--- src/rtl/vedic_div_12x6.sv ---
// Iterative restoring divider: 2*DW-bit dividend by DW-bit divisor, one quotient
// bit per clock behind a start/busy/done handshake. Inverse of the 6x6 multiplier path.
module vedic_div_12x6 #(
  parameter int DW = 6
) (
  input  logic            clk,
  input  logic            rst,
  input  logic            start,
  input  logic [2*DW-1:0] dividend,
  input  logic [DW-1:0]   divisor,
  output logic            busy,
  output logic            done,
  output logic [2*DW-1:0] quotient,
  output logic [DW-1:0]   remainder,
  output logic            div_zero
);

  localparam int CW = $clog2(2*DW);
  localparam logic [CW-1:0] CNT_LAST = CW'(2*DW-1);

  localparam logic [1:0] IDLE = 2'd0;
  localparam logic [1:0] RUN  = 2'd1;
  localparam logic [1:0] DIVZ = 2'd2;

  logic [1:0]      state;
  logic [DW-1:0]   pr;
  logic [2*DW-1:0] dq;
  logic [DW-1:0]   dvsr;
  logic [CW-1:0]   cnt;

  logic [DW:0]     t;
  logic            ge;
  logic [DW-1:0]   pr_next;
  logic [2*DW-1:0] dq_next;

  // The stored remainder is always below the divisor, so it fits in DW bits;
  // the extra bit of the restoring step lives only in t during the compare.
  always_comb begin
    t       = {pr, dq[2*DW-1]};
    ge      = (t >= {1'b0, dvsr});
    pr_next = ge ? (t[DW-1:0] - dvsr) : t[DW-1:0];
    dq_next = {dq[2*DW-2:0], ge};
  end

  always_ff @(posedge clk) begin
    if (rst) begin
      state     <= IDLE;
      busy      <= 1'b0;
      done      <= 1'b0;
      quotient  <= '0;
      remainder <= '0;
      div_zero  <= 1'b0;
      pr        <= '0;
      dq        <= '0;
      dvsr      <= '0;
      cnt       <= '0;
    end else begin
      done <= 1'b0;
      case (state)
        IDLE: begin
          if (start) begin
            dq    <= dividend;
            dvsr  <= divisor;
            pr    <= '0;
            cnt   <= CNT_LAST;
            busy  <= 1'b1;
            state <= (divisor == '0) ? DIVZ : RUN;
          end
        end
        RUN: begin
          pr <= pr_next;
          dq <= dq_next;
          if (cnt == '0) begin
            state     <= IDLE;
            busy      <= 1'b0;
            done      <= 1'b1;
            quotient  <= dq_next;
            remainder <= pr_next;
            div_zero  <= 1'b0;
          end else begin
            cnt <= cnt - 1'b1;
          end
        end
        DIVZ: begin
          // Saturated quotient; the low dividend bits are reported as remainder.
          state     <= IDLE;
          busy      <= 1'b0;
          done      <= 1'b1;
          quotient  <= '1;
          remainder <= dq[DW-1:0];
          div_zero  <= 1'b1;
        end
        default: begin
          state <= IDLE;
          busy  <= 1'b0;
        end
      endcase
    end
  end

endmodule

--- config.mk ---
export PLATFORM = asap7
export DESIGN_NAME = vedic_div_12x6
export DESIGN_NICKNAME = d
export VERILOG_FILES = /design/src/rtl/vedic_div_12x6.sv
export SDC_FILE = /design/constraint.sdc
export NUM_CORES = 1
export LEC_CHECK = 0
export ABC_AREA = 1
export BUFFER_PORTS_ARGS = -buffer_cell BUFx2_ASAP7_75t_R
export CAP_MARGIN = 5
export CORE_MARGIN = 1
export CORE_UTILIZATION = 50
export CORNER = BC
export DETAILED_ROUTE_END_ITERATION = 16
export PLACE_DENSITY = 0.78
export SYNTH_ARGS = -nofsm -noshare
export SYNTH_HDL_FRONTEND = slang
export SYNTH_SLANG_ARGS = --single-unit
--- constraint.sdc ---
# times in ps, capacitances in fF
create_clock -name clk -period 520 [get_ports clk]
set_clock_uncertainty 10 [all_clocks]
set_input_delay 52 -clock clk [delete_from_list [all_inputs] [get_ports clk]]
set_output_delay 52 -clock clk [all_outputs]
set_load 2 [all_outputs]
# Word level (Yosys, flattened, before mapping)
# Cells that the tools add are included.
# word_totals
reg_bits,51
out_inout_bits,21
elab_cells,50
# classes
n_addsub,2
magnitude_cmp,1
n_eq_ne,5
muxes,22
reduce_logical,10
# op_table
cell,count
12-bit case mux with 2 select lines,2
12-bit two-way mux,2
6-bit case mux with 2 select lines,2
6-bit two-way mux,3
4-bit two-way mux,2
4-bit case mux with 2 select lines,1
2-bit AND reduction,4
7-bit by 6-bit greater-or-equal comparator with 1-bit output,1
6-bit zero test,1
2-bit two-way mux,3
2-bit != test (second input constant),3
1-bit case mux with 2 select lines,3
6-bit subtractor,1
4-bit zero test,1
2-bit case mux with 2 select lines,1
2-bit nonzero test,2
4-bit by 1-bit subtractor with 4-bit output (second input constant),1
1-bit two-way mux,3
3-bit AND reduction,1
2-bit by 1-bit == test with 1-bit output (second input constant),1
2-bit == test (second input constant),1
2-bit zero test,1

# Depth between registers and ports, before layout
# Gate-level depths: netlist (run 1).
# logic_depth
ltp_word,4
depth_mapped,9
depth_no_buf,9

# Worst setup path before layout (run 1)
# No wires, ideal clock.
# synth_timing
kind,register to register
from,reg pr[0]
to,reg pr[0]
t_arrival_ps,189.7
required_ps,498.4
path_slack_ps,308.7
path_stages_with_launch,10
period_less_slack_ps,211.3
path_cell_list,DFFHQNx1 -> INVx1 -> NAND2x1 -> NAND2x1 -> NAND2x1 -> AOI21x1 -> AOI21x1 -> NAND2x1 -> NAND3x1 -> AOI21x1
# synth_between
elab_chain_len,3
# synth_lines
item,line,text
start: declaration,26,logic [DW-1:0] pr;
start signal: assignment,71,pr <= pr_next;
7-bit by 6-bit greater-or-equal comparator with 1-bit output,40,"ge = (t >= {1'b0, dvsr});"
6-bit two-way mux,41,pr_next = ge ? (t[DW-1:0] - dvsr) : t[DW-1:0];
6-bit case mux with 2 select lines,59,case (state)
# Every way passes these cells.
# A chain may end at the register's enable or synchronous reset.

# Worst setup path in the final report (run 1)
# layout_timing
from,reg state[1]
to,reg remainder[0]
# layout_between
elab_chain_len,3
# layout_lines
item,line,text
start: declaration,25,logic [1:0] state;
start signal: assignment,67,state <= (divisor == '0) ? DIVZ : RUN;
2-bit by 1-bit == test with 1-bit output / 2-bit == test (equally long branches),59,
2-bit != test (no source line) / 2-bit nonzero test (equally long branches),--,
2-bit AND reduction (no source line),--,
end signal: assignment,78,remainder <= pr_next;
end signal: assignment,90,remainder <= dq[DW-1:0];
end: declaration,14,"output logic [DW-1:0] remainder,"
# Several ways; a longest one is shown, not always the timed one.

==> run_results.csv, run 1 <==
group,metric,value,unit
clock_tree,clkSinkCount,51,
setup_path,timing.critical_path.max_delay_family,"simple AND/OR/NAND/NOR gates",
setup_path,cp.buffers_inverters,2,
clock_tree,cts_max_level,2,
setup_path,critical_path_class,"flip-flop to flip-flop",
route,m3_wirelength,371,µm
power_and_ir_drop,pwr_density_cell,8505,nW/µm²
route,drt-m2-wl,313,µm
job,maxcap_violations,0,
route,detail-route-antenna-nets,0,
yosys,combinational_family_with_the_most_area_after_synthesis,"compound AO/OA/AOI/OAI gates",
yosys,seq_area_frac_synth,34.40,%
clock_tree,worst_setup_hold_path_clk_slew,36,ps
setup_path,critical_path_required,542,ps
placement,dp.final_hpwl,586.8,µm
route,vias_per_cell,6.536,
final_layout,drive_gt1_share,30.69,%
setup_path,critical_path_arrival,320,ps
final_layout,num_antenna_cells,0,
yosys,synth_fa_ha_area_share,0.4722,%
setup_path,critical_path_s_largest_stage_delay,70,ps
clock_tree,cts_inserted_buffers,5,
route,m4WireLength,62,µm
placement,pre_cts_slack,228.4,ps
setup_path,critical_path_capture_point_type,"flip-flop",
clock_tree,tritoncts,"built",
setup_path,worstPathMaxFanout,14,
timing,finalCriticalPeriod,298.2,ps
timing,slew_headroom,47.91,%
timing,layout_setup_ws,221.8,ps
hold_path,hold_path.class,"input port to flip-flop",
final_layout,area_growth_syn_to_layout,9.308,%
power_and_ir_drop,total_power,0.0004019,W
final_layout,nFillCells,455,
floorplan,initial_core_util,51.00,%
timing,setup_viol_count_final,0,
timing,total_negative_setup_slack,0,ps
global_routing,grt.overflow.total,0,
timing,timing.final.crit_share,57.34,%
global_routing,globalRouteTotalUtil,7.602,%
clock_tree,ctsHoldBuffers,0,
final_layout,multi_input_comb_area,23.71,µm²
placement,globalplace.congestion,0.5401,
yosys,ys_dominant_reg_cell,"DFFHQNx1_ASAP7_75t_R",
yosys,synth_simple_gate_area_share,20.27,%
floorplan,ioPinCount,42,
yosys,xor_xnor_fraction_of_synth_area,3.002,%
route,route.vias.total,3000,
setup_path,critical_path.most_common_cell,"INVx1_ASAP7_75t_R",
yosys,number_of_flip_flops_and_latches_in_the_synthesized_netlist,51,
yosys,synth_compound_gate_area_share,31.10,%
timing,timing.hold.ws,11.39,ps
clock_tree,postCtsSetupRepairBufs,0,
yosys,netlist_area,43.23,µm²
outcome,status,"finished, final reports clean",
floorplan,core-area,84.77,µm²
global_routing,maximum_number_of_pins_on_one_net_before_global_route_repair,33,
yosys,syn-instance-count,362,
global_routing,number_of_global_route_vias_before_repair,2882,
route,drc_violations,0,
timing,max_freq,3354,MHz
floorplan,chipHeight,11.30,µm
clock_tree,clock-root-buffer,"BUFx2_ASAP7_75t_R",
timing,finalHoldViolations,0,
yosys,synth.distinct_cells,29,
timing,timing.final.max_slew_violations,0,
placement,port_buffers,41,
clock_tree,cts.repair.resized,0,
floorplan,die_w,11.30,µm
route,wl_per_cell,1.680,µm
timing,grt_setup_unrepaired,"no",
yosys,yosys_warn_count,1,
power_and_ir_drop,power_leakage,28.94,nW
setup_path,timing.critical_path.cells,"INVx1 > NOR2x1 > NAND2x2 > INVx1 > OR4x1 > OAI21x1",
floorplan,floorplan.die_area,127.6,µm²
clock_tree,clkLatencyLatePin,43,ps
yosys,syn-mean-instance-area,0.1194,µm²
global_routing,grt_pass1_wl,1258,µm
final_layout,nNetsFinal,412,
floorplan,placement_rows,34,
route,first_pass_iters,2,
yosys,mapped_nets,384,
final_layout,final-seq-area,14.87,µm²
route,initialDrtViolationCount,54,
power_and_ir_drop,ir_drop,2791,µV
yosys,synth_async_sr_flop_share,0,%
timing,worst-slew-pin-transition,166.7,ps
setup_path,timing.critical_path.from_type,"flip-flop",
setup_path,cpMaxStageDelayCell,"DFFHQNx1_ASAP7_75t_R",
clock_tree,deepest_clock_path_buffer_count,2,
route,post_route_wl,771,µm
-- sequential cells by signal, summed over array words and instances, names as in the netlist, 2 cells and up --
register	cells
dq	12
quotient	12
dvsr	6
pr	6
remainder	6
cnt	4
state	2
-- synthesized netlist by cell type (all sizes together), types with 6 or more instances --
cell    instances  share of area [%]
AND3           14                2.8
OR4             7                1.7
XNOR2           6                2.3
NOR2           23                4.9
NAND2          34                7.6
INV            67                7.0
DFFHQN         51                 34
AOI21          24                6.5
OA21           44                 10
BUF            20                3.7
AO32            7                1.9
AND2            7                1.6
OAI21          20                5.4
AO21           26                5.3
-- report_power, final --
| part | internal (W) | switching [W] |
|---|---|---|
| clock | 0.0000211 | 0.0000511 |
| sequential | 0.000163 | 0.0000107 |
| combinational | 0.0000609 | 0.0000947 |
| total | 0.000245 | 0.000157 |
-- worst reg2reg max path, stage by stage (launching register included) --
cell	delay, ps
DFFHQNx1_ASAP7_75t_R	70
INVx1_ASAP7_75t_R	22
NOR2x1_ASAP7_75t_R	51
NAND2x2_ASAP7_75t_R	44
INVx1_ASAP7_75t_R	45
OR4x1_ASAP7_75t_R	40
OAI21x1_ASAP7_75t_R	7
-- layer usage --
metal  global-route usage (%)  up-vias  share of wire [%]
M4                      2.163       25                8.0
M7                          0        -                  0
M5                      1.910        0                3.0
M3                      15.08      147                 48
M2                      17.86     1601                 41
M6                          0        0                  0
M1                          -     1227                  -
-- metrics by stage --
| step | area, µm² | utilization (%) | instances |
|---|---|---|---|
| 2_1_floorplan | 43.23 | - | 362 |
| 3_3_place_gp | 46.58 | 54.95 | 451 |
| 3_5_place_dp | 46.58 | 54.95 | 451 |
| 4_1_cts | 47.25 | 55.74 | 459 |
| 5_1_grt | 47.25 | 55.74 | 459 |
| 6_report | 47.25 | 55.74 | 459 |
-- logic make-up after synthesis --
family	Yosys count
AND/OR/NAND/NOR	90
XOR/XNOR	8
flip-flops	51
buffers and inverters	87
adder cells (fa/ha/maj)	1
AO/OA/AOI/OAI	125
-- final timing paths --
kind	to	slack [ps]	depth (start not counted)	from
worst min-delay path	dvsr[2]$_SDFFE_PP0P_	11	2	divisor[2]
worst min register to register	remainder[2]$_SDFFE_PP0P_	36	2	remainder[2]$_SDFFE_PP0P_
worst max register to register	remainder[0]$_SDFFE_PP0P_	222	6	state[1]$_SDFFE_PP0P_
worst max-delay path	remainder[0]$_SDFFE_PP0P_	222	6	state[1]$_SDFFE_PP0P_
-- cells in the final DEF, fill, tap and decap left out, drive strengths merged --
master,n
AO32,7
OAI22,1
XOR2,2
AOI21,24
OR2,1
OAI21,20
OR4,7
AND2,7
XNOR2,6
AOI221,2
INV,69
AO21,26
AND3,14
DFFHQN,51
NAND3,4
NAND2,34
AOI211,1
BUF,47
FA,1
OA21,44
NOR2,23
-- cell type report --
class	count	share of cell area [%]
multi-input combinational	224	50.17
sequential	51	31.47
inverter	67	6.418
timing repair buffer	41	6.325
tap	68	4.196
clock buffer	6	1.018
clock inverter	2	0.4011
Power figures use the tool's default switching activity.
==> run 2, diff against run 1 <==
--- a/config.mk
+++ b/config.mk
@@ -12,7 +12,7 @@
 export CORE_UTILIZATION = 50
 export CORNER = BC
 export DETAILED_ROUTE_END_ITERATION = 16
-export PLACE_DENSITY = 0.78
+export PLACE_DENSITY = 0.81
 export SYNTH_ARGS = -nofsm -noshare
 export SYNTH_HDL_FRONTEND = slang
 export SYNTH_SLANG_ARGS = --single-unit
==> constraint.sdc (replaced) <==
# times in ps, capacitances in fF
create_clock -name clk -period 270 [get_ports clk]
set_clock_uncertainty 10 [all_clocks]
set_input_delay 27 -clock clk [delete_from_list [all_inputs] [get_ports clk]]
set_output_delay 27 -clock clk [all_outputs]
set_load 2 [all_outputs]
==> run_results.csv, run 2 (same netlist as run 1, synthesis figures left out) <==
group,metric,value,unit
outcome,status,"finished, final reports clean",
route,drc_violations,0,
placement,globalplace.congestion,0.5430,
setup_path,setup.reg_to_reg.worst_slack,20,ps
setup_path,timing.rr.end,"remainder[3]$_SDFFE_PP0P_",
timing,finalHoldViolations,0,
hold_path,min_to,"pr[2]$_SDFFE_PP0P_",
floorplan,initial_core_util,51.00,%
setup_path,critical_path_arrival,273,ps
final_layout,nFillCells,453,
floorplan,placement_rows,34,
floorplan,chipHeight,11.30,µm
placement,dp.final_hpwl,609.2,µm
timing,setup_viol_count_final,0,
final_layout,final-seq-area,14.87,µm²
setup_path,worstReg2RegStart,"cnt[1]$_SDFFE_PP0P_",
power_and_ir_drop,ir_drop,4519,µV
timing,timing.final.max_slew_violations,0,
final_layout,layout.cells.most_common,"BUFx2_ASAP7_75t_R",
final_layout,num_antenna_cells,0,
setup_path,timing.critical_path.from_type,"flip-flop",
floorplan,ioPinCount,42,
floorplan,floorplan.die_area,127.6,µm²
route,post_route_wl,800,µm
placement,pre_cts_slack,25.17,ps
final_layout,drive_gt1_share,35.48,%
hold_path,holdCritStartpoint,"rst",
clock_tree,deepest_clock_path_buffer_count,2,
clock_tree,cts_inserted_buffers,5,
final_layout,biggestRegsByFlops,"dq: 12 flops, quotient: 12 flops",
route,detail-route-antenna-nets,0,
clock_tree,clkLatencyLatePin,43,ps
timing,grt_setup_unrepaired,"no",
timing,worst-slew-pin-transition,80.66,ps
clock_tree,postCtsSetupRepairBufs,0,
clock_tree,clkSinkCount,51,
clock_tree,worst_setup_hold_path_clk_slew,35,ps
floorplan,core-area,84.77,µm²
job,maxcap_violations,0,
clock_tree,cts_max_level,2,
setup_path,critical_path_capture_point_type,"flip-flop",
timing,slew_headroom,74.79,%
floorplan,die_w,11.30,µm
route,vias_per_cell,6.461,
final_layout,multi_input_comb_area,23.71,µm²
timing,finalCriticalPeriod,250.0,ps
hold_path,whs_path_depth,3,
timing,max_freq,4001,MHz
global_routing,globalRouteTotalUtil,7.849,%
power_and_ir_drop,pwr_density_cell,15920,nW/µm²
setup_path,rr_worst_depth,7,
power_and_ir_drop,power_leakage,30.58,nW
route,wl_per_cell,1.639,µm
route,route.vias.total,3153,
global_routing,maximum_number_of_pins_on_one_net_before_global_route_repair,33,
global_routing,number_of_global_route_vias_before_repair,3003,
timing,layout_setup_ws,20.03,ps
route,first_pass_iters,3,
final_layout,most_used_cells_in_the_layout_excluding_fill_and_tap_cells,"BUFx2_ASAP7_75t_R (70), INVx1_ASAP7_75t_R (62), DFFHQNx1_ASAP7_75t_R (51), OA21x2_ASAP7_75t_R (44), NAND2x1_ASAP7_75t_R (29)",
setup_path,critical_path_required,293,ps
clock_tree,tritoncts,"built",
placement,port_buffers,41,
route,initialDrtViolationCount,85,
timing,total_negative_setup_slack,0,ps
timing,timing.final.crit_share,92.58,%
final_layout,area_growth_syn_to_layout,14.64,%
setup_path,critical_path_class,"flip-flop to flip-flop",
hold_path,hold_path.class,"input port to flip-flop",
setup_path,worstPathMaxFanout,13,
final_layout,nNetsFinal,442,
clock_tree,clock-root-buffer,"BUFx2_ASAP7_75t_R",
global_routing,grt_pass1_wl,1295,µm
global_routing,grt.overflow.total,0,
run 2: worst max-delay path by stage:
| stage | startpoint | end | slack, ps | cells past startpoint |
|---|---|---|---|---|
| finish | cnt[1]$_SDFFE_PP0P_ | remainder[3]$_SDFFE_PP0P_ | 20 | 7 |
| global route | cnt[1]$_SDFFE_PP0P_ | remainder[1]$_SDFFE_PP0P_ | 14 | 7 |
| CTS | cnt[1]$_SDFFE_PP0P_ | remainder[0]$_SDFFE_PP0P_ | 22 | 7 |
| detailed placement | cnt[1]$_SDFFE_PP0P_ | remainder[0]$_SDFFE_PP0P_ | 25 | 7 |
| global placement | cnt[1]$_SDFFE_PP0P_ | remainder[1]$_SDFFE_PP0P_ | 31 | 7 |
| floorplan | pr[0]$_SDFFE_PP0P_ | pr[0]$_SDFFE_PP0P_ | 59 | 9 |
run 2: timing repair:
action,4_1_cts,5_1_grt
hold endpoints to repair,17,3
hold buffers,21,3
gates resized for setup,0,0
run 2: report_power, final:
group | leakage [nW] | switching, W | internal [W]
sequential | 8.29 | 0.0000208 | 0.000315
combinational | 21.8 | 0.000183 | 0.000123
clock | 0.527 | 0.0000934 | 0.0000542
run 2: layout make-up:
type	count	area share, %
flip-flops and latches	51	30.01
clock inverters	1	0.2059
multi-input cells	224	47.84
repair buffers	71	10.62
inverters	67	6.119
well taps	68	4.001
clock buffers	6	1.206
run 2: critical path, stage by stage (launching register included):
cell and delay, ps:
DFFHQNx1_ASAP7_75t_R 52, AND3x1_ASAP7_75t_R 34, NAND2x2_ASAP7_75t_R 21, INVx3_ASAP7_75t_R 12, NAND2x2_ASAP7_75t_R 20, INVx1_ASAP7_75t_R 40
OR4x1_ASAP7_75t_R 39, OAI21x1_ASAP7_75t_R 7
run 2: metal layers:
metal,routed length (µm),GRT usage [%]
M2,317,17.82
M3,394,15.87
M4,63,2.163
M5,25,2.379
M6,0,0
M7,0,0
run 2: metrics by stage:
stage | instance area (µm²) | hold WS (ps) | std cells | utilization (%) | power [W]
finish | 49.56 | 7.762 | 488 | 58.46 | 0.0007889
global route | 49.56 | 7.355 | 488 | 58.46 | 0.0008104
CTS | 49.34 | 0.09251 | 485 | 58.20 | 0.0007882
detailed placement | 47.11 | 34.73 | 457 | 55.57 | 0.0006441
global placement | 47.11 | 34.22 | 457 | 55.57 | 0.0006405
floorplan | 43.23 | 19.77 | 362 | - | 0.0006156
==> run 3, diff against run 2 <==
--- a/config.mk
+++ b/config.mk
@@ -12,7 +12,7 @@
 export CORE_UTILIZATION = 50
 export CORNER = BC
 export DETAILED_ROUTE_END_ITERATION = 16
-export PLACE_DENSITY = 0.81
+export PLACE_DENSITY = 0.78
 export SYNTH_ARGS = -nofsm -noshare
 export SYNTH_HDL_FRONTEND = slang
 export SYNTH_SLANG_ARGS = --single-unit
==> constraint.sdc (replaced) <==
# times in ps, capacitances in fF
create_clock -name clk -period 312 [get_ports clk]
set_clock_uncertainty 10 [all_clocks]
set_input_delay 31.2 -clock clk [delete_from_list [all_inputs] [get_ports clk]]
set_output_delay 31.2 -clock clk [all_outputs]
set_load 2 [all_outputs]
==> run_results.csv, run 3 (same netlist as run 1, synthesis figures left out) <==
group,metric,value,unit
clock_tree,postCtsSetupRepairBufs,0,
timing,timing.final.crit_share,80.13,%
setup_path,timing.rr.end,"remainder[2]$_SDFFE_PP0P_",
clock_tree,cts_max_level,2,
timing,timing.final.max_slew_violations,0,
placement,globalplace.congestion,0.5368,
timing,finalCriticalPeriod,250.0,ps
timing,max_freq,4000,MHz
setup_path,timing.critical_path.from_type,"flip-flop",
route,initialDrtViolationCount,69,
setup_path,setup.reg_to_reg.worst_slack,62,ps
timing,finalHoldViolations,0,
global_routing,grt.overflow.total,0,
final_layout,area_growth_syn_to_layout,11.50,%
power_and_ir_drop,clock_power_share,18.2,%
placement,port_buffers,41,
final_layout,biggestRegsByFlops,"dq: 12 flops, quotient: 12 flops",
route,route.vias.total,2968,
power_and_ir_drop,power.share.switching,38.67,%
floorplan,initial_core_util,51.00,%
power_and_ir_drop,power_frac_seq,43.3,%
setup_path,timing.critical_path.max_delay_family,"simple AND/OR/NAND/NOR gates",
job,maxcap_violations,0,
setup_path,critical_path_capture_point_type,"flip-flop",
route,m4WireLength,57,µm
final_layout,final-seq-area,14.87,µm²
setup_path,cp.buffers_inverters,2,
timing,worst-slew-pin-transition,88.37,ps
clock_tree,clock-root-buffer,"BUFx2_ASAP7_75t_R",
route,detail-route-antenna-nets,0,
power_and_ir_drop,pwr_density_cell,13890,nW/µm²
timing,layout_setup_ws,61.99,ps
placement,dp.final_hpwl,584.3,µm
floorplan,placement_rows,34,
power_and_ir_drop,ir_drop,3336,µV
global_routing,number_of_global_route_vias_before_repair,2917,
final_layout,drive_gt1_share,32.75,%
route,first_pass_iters,2,
route,drt-m2-wl,304,µm
final_layout,multi_input_comb_area,23.71,µm²
hold_path,min_to,"dq[6]$_SDFFE_PP0P_",
route,m3_wirelength,373,µm
setup_path,critical_path.most_common_cell,"NAND2x2_ASAP7_75t_R",
setup_path,worstReg2RegStart,"cnt[1]$_SDFFE_PP0P_",
final_layout,most_used_cells_in_the_layout_excluding_fill_and_tap_cells,"INVx1_ASAP7_75t_R (62), BUFx2_ASAP7_75t_R (53), DFFHQNx1_ASAP7_75t_R (51), OA21x2_ASAP7_75t_R (44), NAND2x1_ASAP7_75t_R (29)",
power_and_ir_drop,total_power,0.0006694,W
power_and_ir_drop,part_of_the_power_in_combinational_logic,38.5,%
clock_tree,deepest_clock_path_buffer_count,2,
floorplan,ioPinCount,42,
global_routing,globalRouteTotalUtil,7.709,%
setup_path,critical_path_required,336,ps
floorplan,floorplan.die_area,127.6,µm²
global_routing,grt_pass1_wl,1266,µm
timing,setup_viol_count_final,0,
hold_path,holdCritStartpoint,"dividend[6]",
final_layout,layout.cells.most_common,"INVx1_ASAP7_75t_R",
final_layout,nFillCells,480,
timing,slew_headroom,72.39,%
floorplan,die_w,11.30,µm
clock_tree,clkLatencyLatePin,44,ps
route,post_route_wl,763,µm
clock_tree,worst_setup_hold_path_clk_slew,38,ps
placement,pre_cts_slack,67.64,ps
final_layout,utilization_after_layout,56.86,%
power_and_ir_drop,power.switching,0.0002588,W
power_and_ir_drop,internal_power_consumption,0.0004105,W
clock_tree,cts_inserted_buffers,5,
power_and_ir_drop,power_leakage,29.70,nW
route,drc_violations,0,
setup_path,worstPathMaxFanout,13,
timing,grt_setup_unrepaired,"no",
setup_path,rr_worst_depth,7,
clock_tree,tritoncts,"built",
setup_path,timing.critical_path.cells,"AND3x1 > NAND2x2 > INVx3 > NAND2x2 > INVx1 > OR4x1 > OAI21x1",
setup_path,critical_path_s_largest_stage_delay,52,ps
hold_path,whs_path_depth,3,
route,wl_per_cell,1.620,µm
setup_path,critical_path_class,"flip-flop to flip-flop",
clock_tree,clkSinkCount,51,
setup_path,critical_path_arrival,274,ps
outcome,status,"finished, final reports clean",
final_layout,nNetsFinal,424,
global_routing,maximum_number_of_pins_on_one_net_before_global_route_repair,33,
setup_path,cpMaxStageDelayCell,"DFFHQNx1_ASAP7_75t_R",
final_layout,num_antenna_cells,0,
timing,total_negative_setup_slack,0,ps
floorplan,chipHeight,11.30,µm
hold_path,hold_path.class,"input port to flip-flop",
floorplan,core-area,84.77,µm²
route,vias_per_cell,6.301,
run 3: changes by cell type in the layout (fill, tap and decap cells not counted), sizes merged:
cell / delta
BUF: -18
INV: +1
run 3: power by group through the flow:
| stage | logic [W] | registers [W] | clock network [W] |
|---|---|---|---|
| after global routing | 0.000270 | 0.000292 | 0.000128 |
| after floorplan | 0.000238 | 0.000295 | 0 |
| after CTS | 0.000258 | 0.000290 | 0.000122 |
| final | 0.000258 | 0.000290 | 0.000122 |
| after global placement | 0.000254 | 0.000299 | 0 |
| after detailed placement | 0.000256 | 0.000300 | 0 |
run 3: repair_timing:
item	in CTS	in global routing
setup endpoints to repair	0	0
hold buffers	7	0
gates resized for setup	0	0
endpoints found under the hold margin	7	0
run 3: area by class of cell:
cell class,instances,share of cell area (%)
clock inverters,2,0.3932
inverters,67,6.292
flip-flops and latches,51,30.85
multi-input cells,224,49.18
well taps,68,4.114
repair buffers,53,8.167
clock buffers,6,0.9982
run 3: stage by stage:
stage / area (µm²) / std cells / hold WS [ps]
finish: 48.20 / 471 / 1.687
global route: 48.20 / 471 / 0.07822
CTS: 48.20 / 471 / 0.8615
detailed placement: 47.02 / 456 / 34.66
global placement: 47.02 / 456 / 34.33
floorplan: 43.23 / 362 / 23.97
run 3: worst max-delay path by stage:
stage	cells after the start	endpoint	from	slack, ps
finish	7	remainder[2]$_SDFFE_PP0P_	cnt[1]$_SDFFE_PP0P_	62
global route	7	remainder[5]$_SDFFE_PP0P_	cnt[1]$_SDFFE_PP0P_	51
detailed placement	7	remainder[5]$_SDFFE_PP0P_	cnt[1]$_SDFFE_PP0P_	68
floorplan	9	pr[0]$_SDFFE_PP0P_	pr[0]$_SDFFE_PP0P_	101
global placement	7	remainder[5]$_SDFFE_PP0P_	cnt[1]$_SDFFE_PP0P_	73
CTS	7	remainder[1]$_SDFFE_PP0P_	cnt[1]$_SDFFE_PP0P_	64
run 3: metal layers:
metal	vias up	global-route usage, %	share of wire [%]
M7	-	0	0
M6	0	0	0
M5	0	2.145	3.5
M4	30	2.196	7.5
M3	123	15.87	49
M2	1564	17.24	40
M1	1251	-	-
run 3: tightest hold or removal path: stages:
cell and delay, ps:
BUFx2_ASAP7_75t_R 10, AO21x1_ASAP7_75t_R 13, OA21x2_ASAP7_75t_R 16
